==> config.mk <==
export PLATFORM = ihp-sg13g2
export DESIGN_NAME = stream_mux_rr
export DESIGN_NICKNAME = d
export VERILOG_FILES = /design/src/rtl/stream_mux_pkg.sv /design/src/rtl/rr_arbiter.sv /design/src/rtl/stream_mux_rr.sv
export SDC_FILE = /design/constraint.sdc
export NUM_CORES = 1
export LEC_CHECK = 0
export BUFFER_PORTS_ARGS = -buffer_cell sg13g2_buf_4
export CAP_MARGIN = 0
export CELL_PAD_IN_SITES_DETAIL_PLACEMENT = 1
export CELL_PAD_IN_SITES_GLOBAL_PLACEMENT = 1
export CORE_MARGIN = 25
export CORE_UTILIZATION = 36
export CTS_CLUSTER_DIAMETER = 50
export CTS_CLUSTER_SIZE = 4
export DETAILED_ROUTE_END_ITERATION = 8
export HOLD_SLACK_MARGIN = 0.05
export MAX_ROUTING_LAYER = Metal4
export PLACE_DENSITY = 0.82
export RECOVER_POWER = 25
export SYNTH_ARGS = -nofsm -noshare
export SYNTH_HDL_FRONTEND = slang
export SYNTH_HIERARCHICAL = 1
export SYNTH_SLANG_ARGS = --single-unit
==> constraint.sdc <==
create_clock -name clk -period 2 [get_ports clk]
set_clock_uncertainty 0.05 [all_clocks]
set_input_delay 0.4 -clock clk [delete_from_list [all_inputs] [get_ports clk]]
set_output_delay 0.4 -clock clk [all_outputs]
set_load 0.01 [all_outputs]
==> src/rtl/stream_mux_pkg.sv <==
// Shared constants and helpers for the round-robin stream multiplexer.
// Holds default channel width/count and the select-width helper; no state.
package stream_mux_pkg;

  localparam int unsigned DEF_N = 8;
  localparam int unsigned DEF_M = 4;

  function automatic int unsigned sel_w(input int unsigned m);
    return (m > 1) ? $clog2(m) : 1;
  endfunction

endpackage

==> src/rtl/rr_arbiter.sv <==
// Round-robin arbiter: first requester at or above ptr_i, wrapping to 0.
// Ports: req_i (M), ptr_i (S), en_i -> grant_o (one-hot M, gated by en_i),
// index_o (S, winning channel; valid when any req_i bit is set).
module rr_arbiter #(
  parameter int unsigned M = 4,
  parameter int unsigned S = 2
) (
  input  logic [M-1:0] req_i,
  input  logic [S-1:0] ptr_i,
  input  logic         en_i,
  output logic [M-1:0] grant_o,
  output logic [S-1:0] index_o
);

  logic         found;
  logic [S-1:0] idx;
  logic [S-1:0] cand;
  int           c;

  always_comb begin
    found = 1'b0;
    idx   = '0;
    cand  = '0;
    c     = 0;
    for (int k = 0; k < int'(M); k++) begin
      c    = (int'(ptr_i) + k) % int'(M);
      cand = S'(c);
      if (!found && req_i[cand]) begin
        found = 1'b1;
        idx   = cand;
      end
    end
  end

  always_comb begin
    grant_o = '0;
    if (en_i && found) begin
      grant_o[idx] = 1'b1;
    end
  end

  assign index_o = idx;

endmodule

==> src/rtl/stream_mux_rr.sv <==
// M-to-1 valid/ready stream mux, round-robin arbitration, registered output.
// Ports: clk, reset (sync, active-high), in_valid/in_data/in_ready per
// channel, out_valid/out_data/out_sel/out_ready downstream.
// Optional: define STREAM_MUX_LOCK_EN to add in_last and packet locking.
module stream_mux_rr
  import stream_mux_pkg::*;
#(
  parameter  int unsigned N = DEF_N,
  parameter  int unsigned M = DEF_M,
  localparam int unsigned S = sel_w(M)
) (
  input  logic           clk,
  input  logic           reset,
  input  logic [M-1:0]   in_valid,
  input  logic [M*N-1:0] in_data,
`ifdef STREAM_MUX_LOCK_EN
  input  logic [M-1:0]   in_last,
`endif
  output logic [M-1:0]   in_ready,
  output logic           out_valid,
  output logic [N-1:0]   out_data,
  output logic [S-1:0]   out_sel,
  input  logic           out_ready
);

  logic         out_valid_q, out_valid_d;
  logic [N-1:0] out_data_q, out_data_d;
  logic [S-1:0] out_sel_q, out_sel_d;
  logic [S-1:0] ptr_q, ptr_d;

  logic         load_en;
  logic [M-1:0] arb_req;
  logic [S-1:0] arb_ptr;
  logic [M-1:0] grant;
  logic [S-1:0] g_idx;
  logic         xfer;
  logic [S-1:0] g_nxt;

  // Register empty or draining this cycle; reset blocks all accepts.
  assign load_en = !out_valid_q || out_ready;

`ifdef STREAM_MUX_LOCK_EN
  logic         lock_q, lock_d;
  logic [S-1:0] lock_ch_q, lock_ch_d;

  // While locked only the owning channel may request, searched from itself.
  assign arb_req = lock_q ? (in_valid & (M'(1) << lock_ch_q)) : in_valid;
  assign arb_ptr = lock_q ? lock_ch_q : ptr_q;
`else
  assign arb_req = in_valid;
  assign arb_ptr = ptr_q;
`endif

  rr_arbiter #(
    .M (M),
    .S (S)
  ) u_arb (
    .req_i   (arb_req),
    .ptr_i   (arb_ptr),
    .en_i    (load_en && !reset),
    .grant_o (grant),
    .index_o (g_idx)
  );

  assign in_ready = grant;
  assign xfer     = |grant;
  assign g_nxt    = (int'(g_idx) == int'(M) - 1) ? '0 : g_idx + S'(1);

  always_comb begin
    out_valid_d = out_valid_q;
    out_data_d  = out_data_q;
    out_sel_d   = out_sel_q;
    ptr_d       = ptr_q;
`ifdef STREAM_MUX_LOCK_EN
    lock_d      = lock_q;
    lock_ch_d   = lock_ch_q;
`endif
    if (xfer) begin
      out_valid_d = 1'b1;
      out_data_d  = in_data[int'(g_idx)*N +: N];
      out_sel_d   = g_idx;
`ifdef STREAM_MUX_LOCK_EN
      if (in_last[g_idx]) begin
        lock_d = 1'b0;
        ptr_d  = g_nxt;
      end else begin
        lock_d    = 1'b1;
        lock_ch_d = g_idx;
      end
`else
      ptr_d = g_nxt;
`endif
    end else if (out_valid_q && out_ready) begin
      out_valid_d = 1'b0;
    end
  end

  always_ff @(posedge clk) begin
    if (reset) begin
      out_valid_q <= 1'b0;
      out_data_q  <= '0;
      out_sel_q   <= '0;
      ptr_q       <= '0;
`ifdef STREAM_MUX_LOCK_EN
      lock_q      <= 1'b0;
      lock_ch_q   <= '0;
`endif
    end else begin
      out_valid_q <= out_valid_d;
      out_data_q  <= out_data_d;
      out_sel_q   <= out_sel_d;
      ptr_q       <= ptr_d;
`ifdef STREAM_MUX_LOCK_EN
      lock_q      <= lock_d;
      lock_ch_q   <= lock_ch_d;
`endif
    end
  end

  assign out_valid = out_valid_q;
  assign out_data  = out_data_q;
  assign out_sel   = out_sel_q;

endmodule

==> results.md, run 1 <==
- The run finished with clean final reports.
- The clock passes through at most 2 buffers.
- Setup violations remaining at the end of the flow were counted as 0.
- The Metal3 track utilization from global routing is under 10%.
- In the routed layout, each cell is associated on average with a via count of 5.20.
- For the worst setup path, the data required time is ~1600 ps.
- The worst hold path belongs to the class reg2reg.
- For this run, design rule violations remaining after detail routing come to 0.
- The count of buffers inserted at the top-level ports is 53.
- Among all flip-flop cells after synthesis, the most frequent one is sg13g2_dfrbpq_1.
- The Metal2 demand-to-capacity share in global routing is roughly 14%.
- The remaining antenna violation count is 0.
- The maximum fanout encountered on the critical timing path is 5.
- The final cycle utilization of the critical path is 85.7%.
- The transition time at the pin with the least slew margin is 281 ps.
- The total clock buffers created by CTS is 3.
- STA classifies the critical path endpoint as a primary output.
- The via count of the first global-routing pass is 945.
- The mean post-synth cell area is 18.8 um2.
- The site row count is 17.
- The max-fanout violation count is 0.
- For this run the aggregate overflow at the end of global routing stands at 0.
- The H-tree depth is 1.
- The final number of max-transition violations is 0.
- The most frequent cell after synthesis is sg13g2_dfrbpq_1.
- The final layout contains 201 nets.
- The first global-routing pass estimated approximately 7000 um of wire.
- The smallest clock period supported by the final layout is computed as 1710 ps.
- The cell count after synthesis came out at 89.
- The number of failing hold endpoints at the final stage came to 0.
- The first detailed-routing pass took 4 iterations.
- The count of unique library cells instantiated by Yosys is 29.
- The relative slew slack is 88.8%.
- For the worst-skew pair, the clock arrives at the later sink with an insertion delay of 170 ps.
- The class of the most critical setup path is in2out.
- The number of buffers inserted by hold repair at cts is 0.
- In this run the clock root is driven by a sg13g2_buf_2.
- Setup repair after global routing left no endpoint under its margin.
- The finished cells cover 2490 um2.
- The effective utilization at floorplan is between 30% and 40%.
- Entering global routing, the biggest net connects 9 pins.
- By area the synthesized netlist is led by sg13g2_dfrbpq_1 38%, sg13g2_mux4_1 18%, sg13g2_a21oi_2 7.0%.
- The area added between synthesis and finish is 49.0%.
- Max-cap violations in this run came to 0.
- Summing the sequential cell areas from Yosys gives a little under two fifths of the chip area.
- The post-synthesis cell area is between 1500 and 2000 um2.
- For this design the static power due to leakage is approximately 120 nW.
- The number of diodes added for antenna fixing is 0.
- The synthesized design contains 13 register bits.
- Routability-driven placement finished with a final weighted congestion of 0.636.
- The number of warnings printed during yosys synthesis is 4.
- The core region is 4320 um2.
- The average wire per cell in the routed design is between 20 and 30 um.
- The fmax is 583 MHz.
- Measured along the x axis, the die boundary spans 118 um.
- In the final layout, the share of cells above drive strength 1 is 42.9%.
- The maximum vdd ir drop is 0.00348 V.
- The routed design has 4580 um of wire.
- In this run the most used layer during global routing was Metal2.
- For this design the top-level I/O count stands at 54.
- The instance area at placement is 2510 um2.
- The aggregate negative setup slack is 0 ps.
- Across the placement rows, the number of tap cells is 0.
- Detailed placement finished with a half-perimeter wire length of 4180 um.
- Detailed routing inserted a total of 838 vias.
- The TritonCTS clock tree is done.
- STA puts the critical path data arrival time at 1260 ps.
- The kind of start point of the critical path is an input port.
- The total clock sinks is 13.
- Ranked by instance count, the synthesized netlist is headed by 13 x sg13g2_dfrbpq_1, 12 x sg13g2_nand2_1, 8 x sg13g2_a21oi_2, 8 x sg13g2_mux4_1, 8 x sg13g2_nand2_2.
- The number of antenna violations at the first check in global routing is 0.
- The die height is 118 um.
- The post-CTS setup-driven buffer insertion count is 0.
- Global routing used 0% of the available Metal4 tracks.
- The reg2reg setup slack is 300 ps.
- The design draws around 0.0011 W.
- For this design the ratio of total power to cell area is approximately 440 nW/um2.
- The die covers 13900 um2.
- The initial detailed-routing violation count is 49.
- The clock transition at the register clock pins on the worst setup and hold paths after CTS is 70 ps.
- In the global route stage, overall resource usage came out at 6.57%.
- For this run, the share of the core covered by cells in the final layout is 57.6%.
- The post-cts sizing count is 0.
- The library cell occupying the most area in the post-synthesis netlist is sg13g2_dfrbpq_1.
- The portion of synthesized cell area occupied by the leading cell type is a little under two fifths.
==> worst max-delay path, cell delays in order <==
cell,delay [ps]
sg13g2_buf_4,80
sg13g2_nor2b_1,40
sg13g2_a21o_1,120
sg13g2_a221oi_1,280
sg13g2_and3_1,230
sg13g2_buf_4,120
==> logic make-up after synthesis <==
family	after synthesis	synth area share, %
and+or+nand+nor	42	24.6
DFF	13	38.2
AOI/OAI and AO/OA	16	12.1
muxes	8	18.3
other	1	0.435
xor gates and xnor gates	1	0.870
buffers and inverters	8	5.65
==> metal layers <==
layer   share of wire (%)  vias to the layer above  wire [um]
Metal5                  0                        -          0
Metal4               0.39                        0         18
Metal3                 35                        4       1590
Metal2                 65                      365       2970
Metal1                  -                      469          -
==> flip-flops by register name, summed over array words and instances (netlist names) <==
signal     count
out_data       8
out_valid      1
arb_ptr        2
out_sel        2
==> layout make-up <==
class,instances,area (um2)
Clock buffer,3,27.2
Inverter,3,16.3
Timing Repair Buffer,61,777
Fill cell,304,1830
Tie cell,13,94.3
Sequential cell,13,637
Clock inverter,1,5.44
Multi-Input combinational cell,67,931
==> power by group <==
group / internal [W] / switching [W] / total [W]
Combinational: 0.000284 / 0.000236 / 0.000520
Clock: 0.0000317 / 0.0000533 / 0.0000851
Sequential: 0.000452 / 0.0000352 / 0.000488
==> per-stage QoR <==
step	hold WS [ps]	worst slack, ps	instances
detailed placement	237	111	157
CTS	259	292	161
finish	251	286	161
floorplan	242	396	101
global route	268	143	161
global placement	233	202	157
==> path summary, 6_finish.rpt <==
kind               start          end  cells after the start
min reg2reg  out_data[1]  out_data[1]                      2
min          out_data[1]  out_data[1]                      2
max reg2reg   arb_ptr[1]   arb_ptr[0]                      8
max          in_valid[3]  in_ready[2]                      6
==> cells in the final DEF (no fill, tap or decap), types with 4 or more instances in the layout <==
| master | n |
|---|---|
| sg13g2_nand2_1 | 12 |
| sg13g2_buf_1 | 15 |
| sg13g2_mux4_1 | 8 |
| sg13g2_nand2_2 | 8 |
| sg13g2_buf_4 | 46 |
| sg13g2_tiehi | 13 |
| sg13g2_inv_1 | 4 |
| sg13g2_a21oi_2 | 8 |
| sg13g2_a21oi_1 | 4 |
| sg13g2_nand2b_1 | 4 |
| sg13g2_dfrbpq_1 | 13 |
(Power assumes the default switching activity.)
==> run 2: changes to the inputs <==
Settings changed: ABC_AREA set to 1, PLACE_DENSITY 0.82 to 0.77.
==> results.md, run 2 <==
- The max-fanout violation count is 0.
- The deepest clock path buffer count is 2.
- The clock transition at the register clock pins on the worst setup and hold paths after CTS is 50 ps.
- The leading register cell type out of synthesis is sg13g2_dfrbpq_1.
- Synthesis instantiated 22 different standard cells from the library.
- The instance area at placement is 2970 um2.
- The die height is between 100 and 150 um.
- The wire length of the first global-routing pass is roughly 9500 um.
- After legalization and detailed placement, the total HPWL measured 5570 um.
- Power comes to 0.00178 W.
- The finished cells cover 3020 um2.
- Leaving out fill and tap cells, the most frequent cell in the layout is sg13g2_nand2_1.
- In this run, the number of DRC markers left after iteration 0 of detailed routing was 74.
- Counting every sink on the clock net gives 13.
- Sorting the synthesized cells by how often they occur yields 70 x sg13g2_nand2_1, 17 x sg13g2_nand3_1, 13 x sg13g2_a21oi_1, 13 x sg13g2_dfrbpq_1, 11 x sg13g2_nor2_1.
- The total clock buffers created by CTS is 3.
- The startpoint identified for the worst hold timing path is out_valid.
- The kind of start point of the critical path is a register.
- The most common cell in the synthesized netlist is sg13g2_nand2_1.
- The number of failing hold endpoints at the final stage is 0.
- In this run the number of H-tree levels came out at 1.
- For this run the aggregate overflow at the end of global routing stands at 0.
- 0 antenna diodes ended up in the layout.
- The number of setup violations in the final report is 0.
- The number of cells on the worst hold path is 2.
- The worst setup path is of the reg2out kind.
- The die outline width is 128 um.
- The count of nets left with antenna violations once routing finished came out at 0.
- The top cell types in the final layout, fill and taps aside, are 70 x sg13g2_nand2_1, 50 x sg13g2_buf_4, 17 x sg13g2_nand3_1.
- The worst register-to-register path begins at arb_ptr[0].
- The number of antenna violations at the first check in global routing is 0.
- The data arrival at the endpoint of the critical path is ~1400 ps.
- Tap insertion was completed with 0 tapcells.
- The fmax is 539 MHz.
- The count of buffers inserted at the top-level ports is 53.
- The filler cell count in the final layout is 467.
- The type of the most critical hold path is reg2reg.
- The relative slew slack is 92.9%.
- The number of warnings printed during yosys synthesis is 4.
- After synthesis the cells add up to 2180 um2.
- The flip-flop count of the largest register after layout is 8.
- The most critical setup path has its startpoint at arb_ptr[0].
- The depth of the worst register-to-register path is 15.
- The final cycle utilization of the critical path is between 90 and 100%.
- The area added between synthesis and finish is 38.4%.
- VDD sags by at most 0.00350 V.
- The later pin in the worst-skew pair is clocked with a latency of 170 ps.
- The most numerous cell type found on the critical path is sg13g2_nand2_1.
- The slowest stage of the critical path belongs to the cell sg13g2_dfrbpq_2.
- The tool flagged a number of max-cap violations equal to 0.
- The combined global-route utilization of all metal layers is 7.40%.
- The number of storage elements in the synthesis netlist is 13.
- After synthesis, the cell types taking the most area are sg13g2_dfrbpq_1 29%, sg13g2_nand2_1 23%, sg13g2_nand3_1 7.1%.
- After detailed routing, the number of vias per cell comes to 5.14.
- The mean post-synth cell area is ~12 um2.
- The flow ran to the end, and the final reports show no timing, DRC or antenna violations.
- The initialized floorplan defines 20 standard-cell rows.
- Entering global routing, the biggest net connects 9 pins.
- Detailed routing inserted a total of 1322 vias.
- The portion of synthesized cell area occupied by the leading cell type is between 20% and 30%.
- For this block, the routed nets add up to 6190 um of wire.
- After detailed routing, the average wire length per cell comes to 24.1 um.
- For the worst setup path, the data required time is ~1600 ps.
- The tree is rooted in a sg13g2_buf_4.
- For this run, the number of standard cells in the final layout without fillers is 257.
- The area enclosed by the die boundary is 16300 um2.
- The standby leakage power is 165 nW.
- The proportion of layout cells with a drive suffix above 1 is approximately 29%.
- The number of nets in the finished design is roughly 300.
- The time the worst path needs with I/O delays and setup is 1860 ps.
- The delay of the slowest critical-path stage is around 240 ps.
- The first-pass detailed-route iteration total is 4.
- The effective utilization at floorplan is a little under two fifths.
- The number of buffers inserted by hold repair at cts is 0.
- Counting tap cells, the placed design contains a total of 252 instances.
- The critical path goes through buf_2 -> xnor2_1 -> nor2_2 -> inv_1 -> nand2_1 -> nand2_1 -> nand4_1 -> nor2_1 -> buf_4.
- The I/O pin count is 54.
- The post-route DRC violation count is 0.
- The TritonCTS clock tree is done.
- Of the synthesized area, sequential elements account for 29.2%.
- The final weighted congestion of routability-driven global placement is 0.652.
- The via count of the first global-routing pass is 1402.
- The power density over the cells is 590 nW/um2.
- The synthesized netlist cell count is 180.
- The synthesized design spends more area on one cell type than any other, namely sg13g2_dfrbpq_1.
- The area of the placeable core is 5840 um2.
- The maximum fanout encountered on the critical timing path is 7.
- The worst setup path is captured at a primary output.
- At the pin with the least slew margin, the transition time is about 180 ps.
- The final number of max-transition violations was 0.
run 2: cell count changes in the layout (fill, tap and decap cells not counted), moves of 6 or more:
| cell | previous run | this run |
|---|---|---|
| sg13g2_a21oi_1 | 4 | 13 |
| sg13g2_nand3_1 | 1 | 17 |
| sg13g2_nor2_2 | 1 | 7 |
| sg13g2_o21ai_1 | 1 | 10 |
| sg13g2_inv_1 | 4 | 10 |
| sg13g2_nor2_1 | 3 | 9 |
| sg13g2_mux4_1 | 8 | 0 |
| sg13g2_a21oi_2 | 8 | 0 |
| sg13g2_nand2_1 | 12 | 70 |
run 2: area by class of cell:
| cell class | instances | area, um2 | area share (%) |
|---|---|---|---|
| repair buffers | 68 | 902 | 29.8 |
| clock inverters | 1 | 5.44 | 0.180 |
| flip-flops and latches | 13 | 639 | 21.1 |
| inverters | 13 | 99.8 | 3.30 |
| multi-input cells | 146 | 1240 | 41.0 |
| tie cells | 13 | 94.3 | 3.12 |
| clock buffers | 3 | 43.5 | 1.44 |
run 2: logic make-up (layout without fill, tap and decap cells):
| kind of cell | Yosys count | in the layout | share of synthesized area [%] |
|---|---|---|---|
| other cells | 1 | 13 | 0.333 |
| simple gates | 120 | 120 | 44.8 |
| flops | 13 | 13 | 29.2 |
| xor+xnor | 3 | 3 | 2.00 |
| buf+inv | 20 | 85 | 14.1 |
| compound gates | 23 | 23 | 9.56 |
run 2: critical path, delay by kind of cell (launching register included):
kind	cells	cell delay [ps]
simple gates	5	490
flops	1	240
xor+xnor	1	150
buf+inv	3	350
run 2: per-stage QoR:
stage	setup WS, ps	TNS [ps]	hold WS [ps]	utilization (%)
2_1_floorplan	456	0	260	-
3_3_place_gp	200	0	251	50.8
3_5_place_dp	108	0	262	50.8
4_1_cts	48.9	0	276	51.6
5_1_grt	-25.1	-40.3	296	51.7
6_report	143	0	267	51.7
run 2: repair_timing:
item | in CTS | in global routing
endpoints found under the setup margin | 0 | 16
gates resized for setup | 0 | 4
setup buffers | 0 | 1
run 2: metal layers:
metal / routed length (um) / share of wire [%] / vias up / GRT usage, %
Metal1: - / - / 721 / -
Metal2: 3840 / 62 / 580 / 15.7
Metal3: 2240 / 36 / 21 / 6.71
Metal4: 106 / 1.7 / 0 / 0
Metal5: 0 / 0 / - / -
run 2: power by group:
part           switching, W  total [W]  internal, W
sequential        0.0000399   0.000523     0.000483
clock             0.0000532   0.000110    0.0000568
combinational      0.000650    0.00115     0.000498
total              0.000743    0.00178      0.00104
run 2: worst paths after layout:
path                  to  slack, ps
max          in_ready[1]        140
min            out_valid        270
max reg2reg  out_data[5]        170
min reg2reg    out_valid        270
==> run 3: changes to the inputs <==
--- a/config.mk
+++ b/config.mk
@@ -8,5 +8,4 @@
 export ABC_AREA = 1
 export BUFFER_PORTS_ARGS = -buffer_cell sg13g2_buf_4
-export CAP_MARGIN = 0
 export CELL_PAD_IN_SITES_DETAIL_PLACEMENT = 1
 export CELL_PAD_IN_SITES_GLOBAL_PLACEMENT = 1
@@ -16,4 +15,5 @@
 export CTS_CLUSTER_SIZE = 4
 export DETAILED_ROUTE_END_ITERATION = 8
+export GPL_TIMING_DRIVEN = 0
 export HOLD_SLACK_MARGIN = 0.05
 export MAX_ROUTING_LAYER = Metal4
==> constraint.sdc (replaced) <==
create_clock -name clk -period 2 [get_ports clk]
set_clock_uncertainty 0.05 [all_clocks]
set_input_delay 0.2 -clock clk [delete_from_list [all_inputs] [get_ports clk]]
set_output_delay 0.2 -clock clk [all_outputs]
set_load 0.01 [all_outputs]
==> results.md, run 3 (synthesis results as in run 2) <==
- The final cycle utilization of the critical path is 93.7%.
- The remaining global-route overflow is 0.
- The Metal4 wire length is 66 um.
- The class of the most critical setup path is reg2reg.
- The max-fanout violation count is 0.
- The number of standard cells in the final layout excluding fillers is 265.
- In this run the tightest slew margin relative to its limit is between 90% and 100%.
- The register with the most flip-flops in the layout has 8 of them.
- The TritonCTS clock tree is done.
- Summed over all cells, the static leakage comes to 154 nW.
- The HPWL after detailed placement is 5610 um.
- The first global-routing pass estimated slightly below 10000 um of wire.
- After the first detailed-routing iteration, the DRC count stood at 36.
- The depth of the worst register-to-register path is 18.
- Per report_power, the sequential group accounts for ~25% of the total.
- The delay of the slowest critical-path stage is ~210 ps.
- The transition time at the pin with the least slew margin is 166 ps.
- Of the cells placed in the final design, the portion with a size suffix greater than 1 is 34.3%.
- The type of the most critical hold path is in2reg.
- In this run the tool buffered the top-level ports with 53 buffer cells.
- Data arrives at the worst endpoint at ~1900 ps.
- The number of antenna diodes in the final layout is 0.
- For this design the top-level I/O count stands at between 50 and 60.
- The relative contribution of the clock network to total power is 5.4%.
- The number of antenna violations at the first check in global routing was 0.
- The proportion of power drawn by combinational gates is a little over two thirds.
- The area of the placeable core is just under 6000 um2.
- The fmax is approximately 530 MHz.
- Once detail routing completed, the nets flagged for antenna violations numbered 0.
- In this run, CTS created clock tree buffers numbering 3.
- The combined global-route utilization of all metal layers is under 10%.
- The post-route DRC violation count is 0.
- The design internal power is 0.00128 W.
- The floorplan has 20 rows.
- The effective utilization at floorplan is 37.4%.
- The net load switching power is 0.000825 W.
- The tool flagged a number of max-cap violations equal to 0.
- The average wire per cell in the routed design is 24.7 um.
- The average vias per placed instance is 5.08.
- The clock latency on the worst-skew pair is 170 ps.
- The number of failing hold endpoints at the final stage came to 0.
- The most common library cell in the layout ignoring fill and taps is sg13g2_nand2_1.
- The time the worst path needs with I/O delays and setup is 1870 ps.
- The clock net in this run drives a total of 13 sinks.
- From synthesis to final layout, the design area changed by 49.0%.
- The detailed router put a total of 3990 um of wire on Metal2.
- The die covers 16300 um2.
- At the end of the flow, the number of nets in the layout was 305.
- The die outline width is 128 um.
- At the end of routability-driven placement, the weighted congestion stood at 0.673.
- Across all layers, the routed design uses 1347 vias.
- The number of buffers inserted by hold repair at cts is 0.
- The completed layout was analyzed and its total power is between 0.002 and 0.0025 W.
- The library cells used most frequently in the layout, excluding fill and tap cells, are 68 x sg13g2_nand2_1, 54 x sg13g2_buf_4, 17 x sg13g2_nand3_1.
- STA classifies the critical path endpoint as a register.
- CTS built an H-tree with a depth of 1.
- The clock transition at the register clock pins on the worst setup and hold paths after CTS is 50 ps.
- Dividing total power by cell area gives a power density of 647 nW/um2.
- Along the worst hold path, the cell count comes to 2.
- The clock tree root driver cell is sg13g2_buf_4.
- The pin count of the biggest net entering global routing is 9.
- The clock passes through at most 2 buffers.
- The kind of start point of the critical path is a register.
- The well-tap cell count is 0.
- The number of setup violations in the final report is 0.
- The flow ran to the end, and the final reports show no timing, DRC or antenna violations.
- Of all nets on the critical path, the largest fanout is 8.
- The aggregate routed wire length is 6540 um.
- In this run switching power makes up 39.2% of total power.
- The critical path data required time is between 2000 and 2500 ps.
- Walking the worst path, the cells encountered are buf_16 -> buf_4 -> inv_8 -> nand2_1 -> nand2_2 -> nor2_2 -> inv_2 -> nor2_1 -> nand2_1 -> nor2b_2 -> nor2b_2 -> nor2_2 -> nor2_2 -> nand2_2 -> buf_8 -> buf_4 -> o21ai_1 -> a21oi_1.
- The die height is 128 um.
- Across the VDD grid, the largest voltage drop is 0.00915 V.
- The sum of Metal3 wire segment lengths after detailed routing is 2480 um.
- The via count of the first global-routing pass is 1396.
- The cell with the largest stage delay on the worst path is sg13g2_dfrbpq_2.
- The final number of max-transition violations is 0.
- The cell that appears most often on the critical path is sg13g2_nor2_2.
- The first detailed-routing pass ran for 4 iterations.
- The total placed cells including tap cells is roughly 250.
-- run 3: path summary, 6_finish.rpt --
check                                 from         end  slack [ps]
worst max-delay path            arb_ptr[0]  out_sel[1]         130
worst min-delay path                 reset  arb_ptr[0]         110
worst max register to register  arb_ptr[0]  out_sel[1]         130
worst min register to register   out_valid   out_valid         270
-- run 3: layout make-up --
cell class | instances | area (um2)
clock buffer | 3 | 43.5
buffer | 7 | 209
multi-input combinational | 146 | 1260
timing repair buffer | 69 | 900
tie | 13 | 94.3
sequential | 13 | 639
inverter | 13 | 99.8
clock inverter | 1 | 5.44
fill | 460 | 2590
-- run 3: power by group through the flow --
stage,sequential [W],combinational (W),clock [W]
4_1_cts,0.000522,0.00140,0.000116
3_5_place_dp,0.000526,0.00136,0
3_3_place_gp,0.000523,0.00126,0
5_1_grt,0.000526,0.00162,0.000125
2_1_floorplan,0.000530,0.000914,0
6_report,0.000518,0.00147,0.000113
-- run 3: routing by layer --
metal | GRT usage (%) | share of wire, %
Metal2 | 15.5 | 61
Metal3 | 7.13 | 38
Metal4 | 0 | 1.0
Metal5 | - | 0
-- run 3: per-stage QoR --
| stage | TNS, ps | instance area [um2] | setup slack [ps] | hold WS, ps | utilization (%) |
|---|---|---|---|---|---|
| after floorplan | 0 | 2270 | 528 | 203 | - |
| after global placement | 0 | 3040 | 390 | 252 | 52.0 |
| after detailed placement | -2700 | 3100 | -332 | 261 | 53.1 |
| after CTS | 0 | 3190 | 37.2 | 106 | 54.6 |
| after global routing | -116 | 3250 | -30.5 | 102 | 55.7 |
| final | 0 | 3250 | 126 | 109 | 55.7 |
-- run 3: worst max-delay path: cells and delay by family (launching register included) --
family          cells  cell delay, ps
simple gates       10             800
buf+inv             6             490
flops               1             210
compound gates      2             190
-- run 3: repair_timing --
item	CTS	global route
pin swaps	2	6
resized for setup	8	16
setup buffers	2	5
gates cloned	0	0
setup endpoints to repair	12	10
endpoints found under the hold margin	0	0
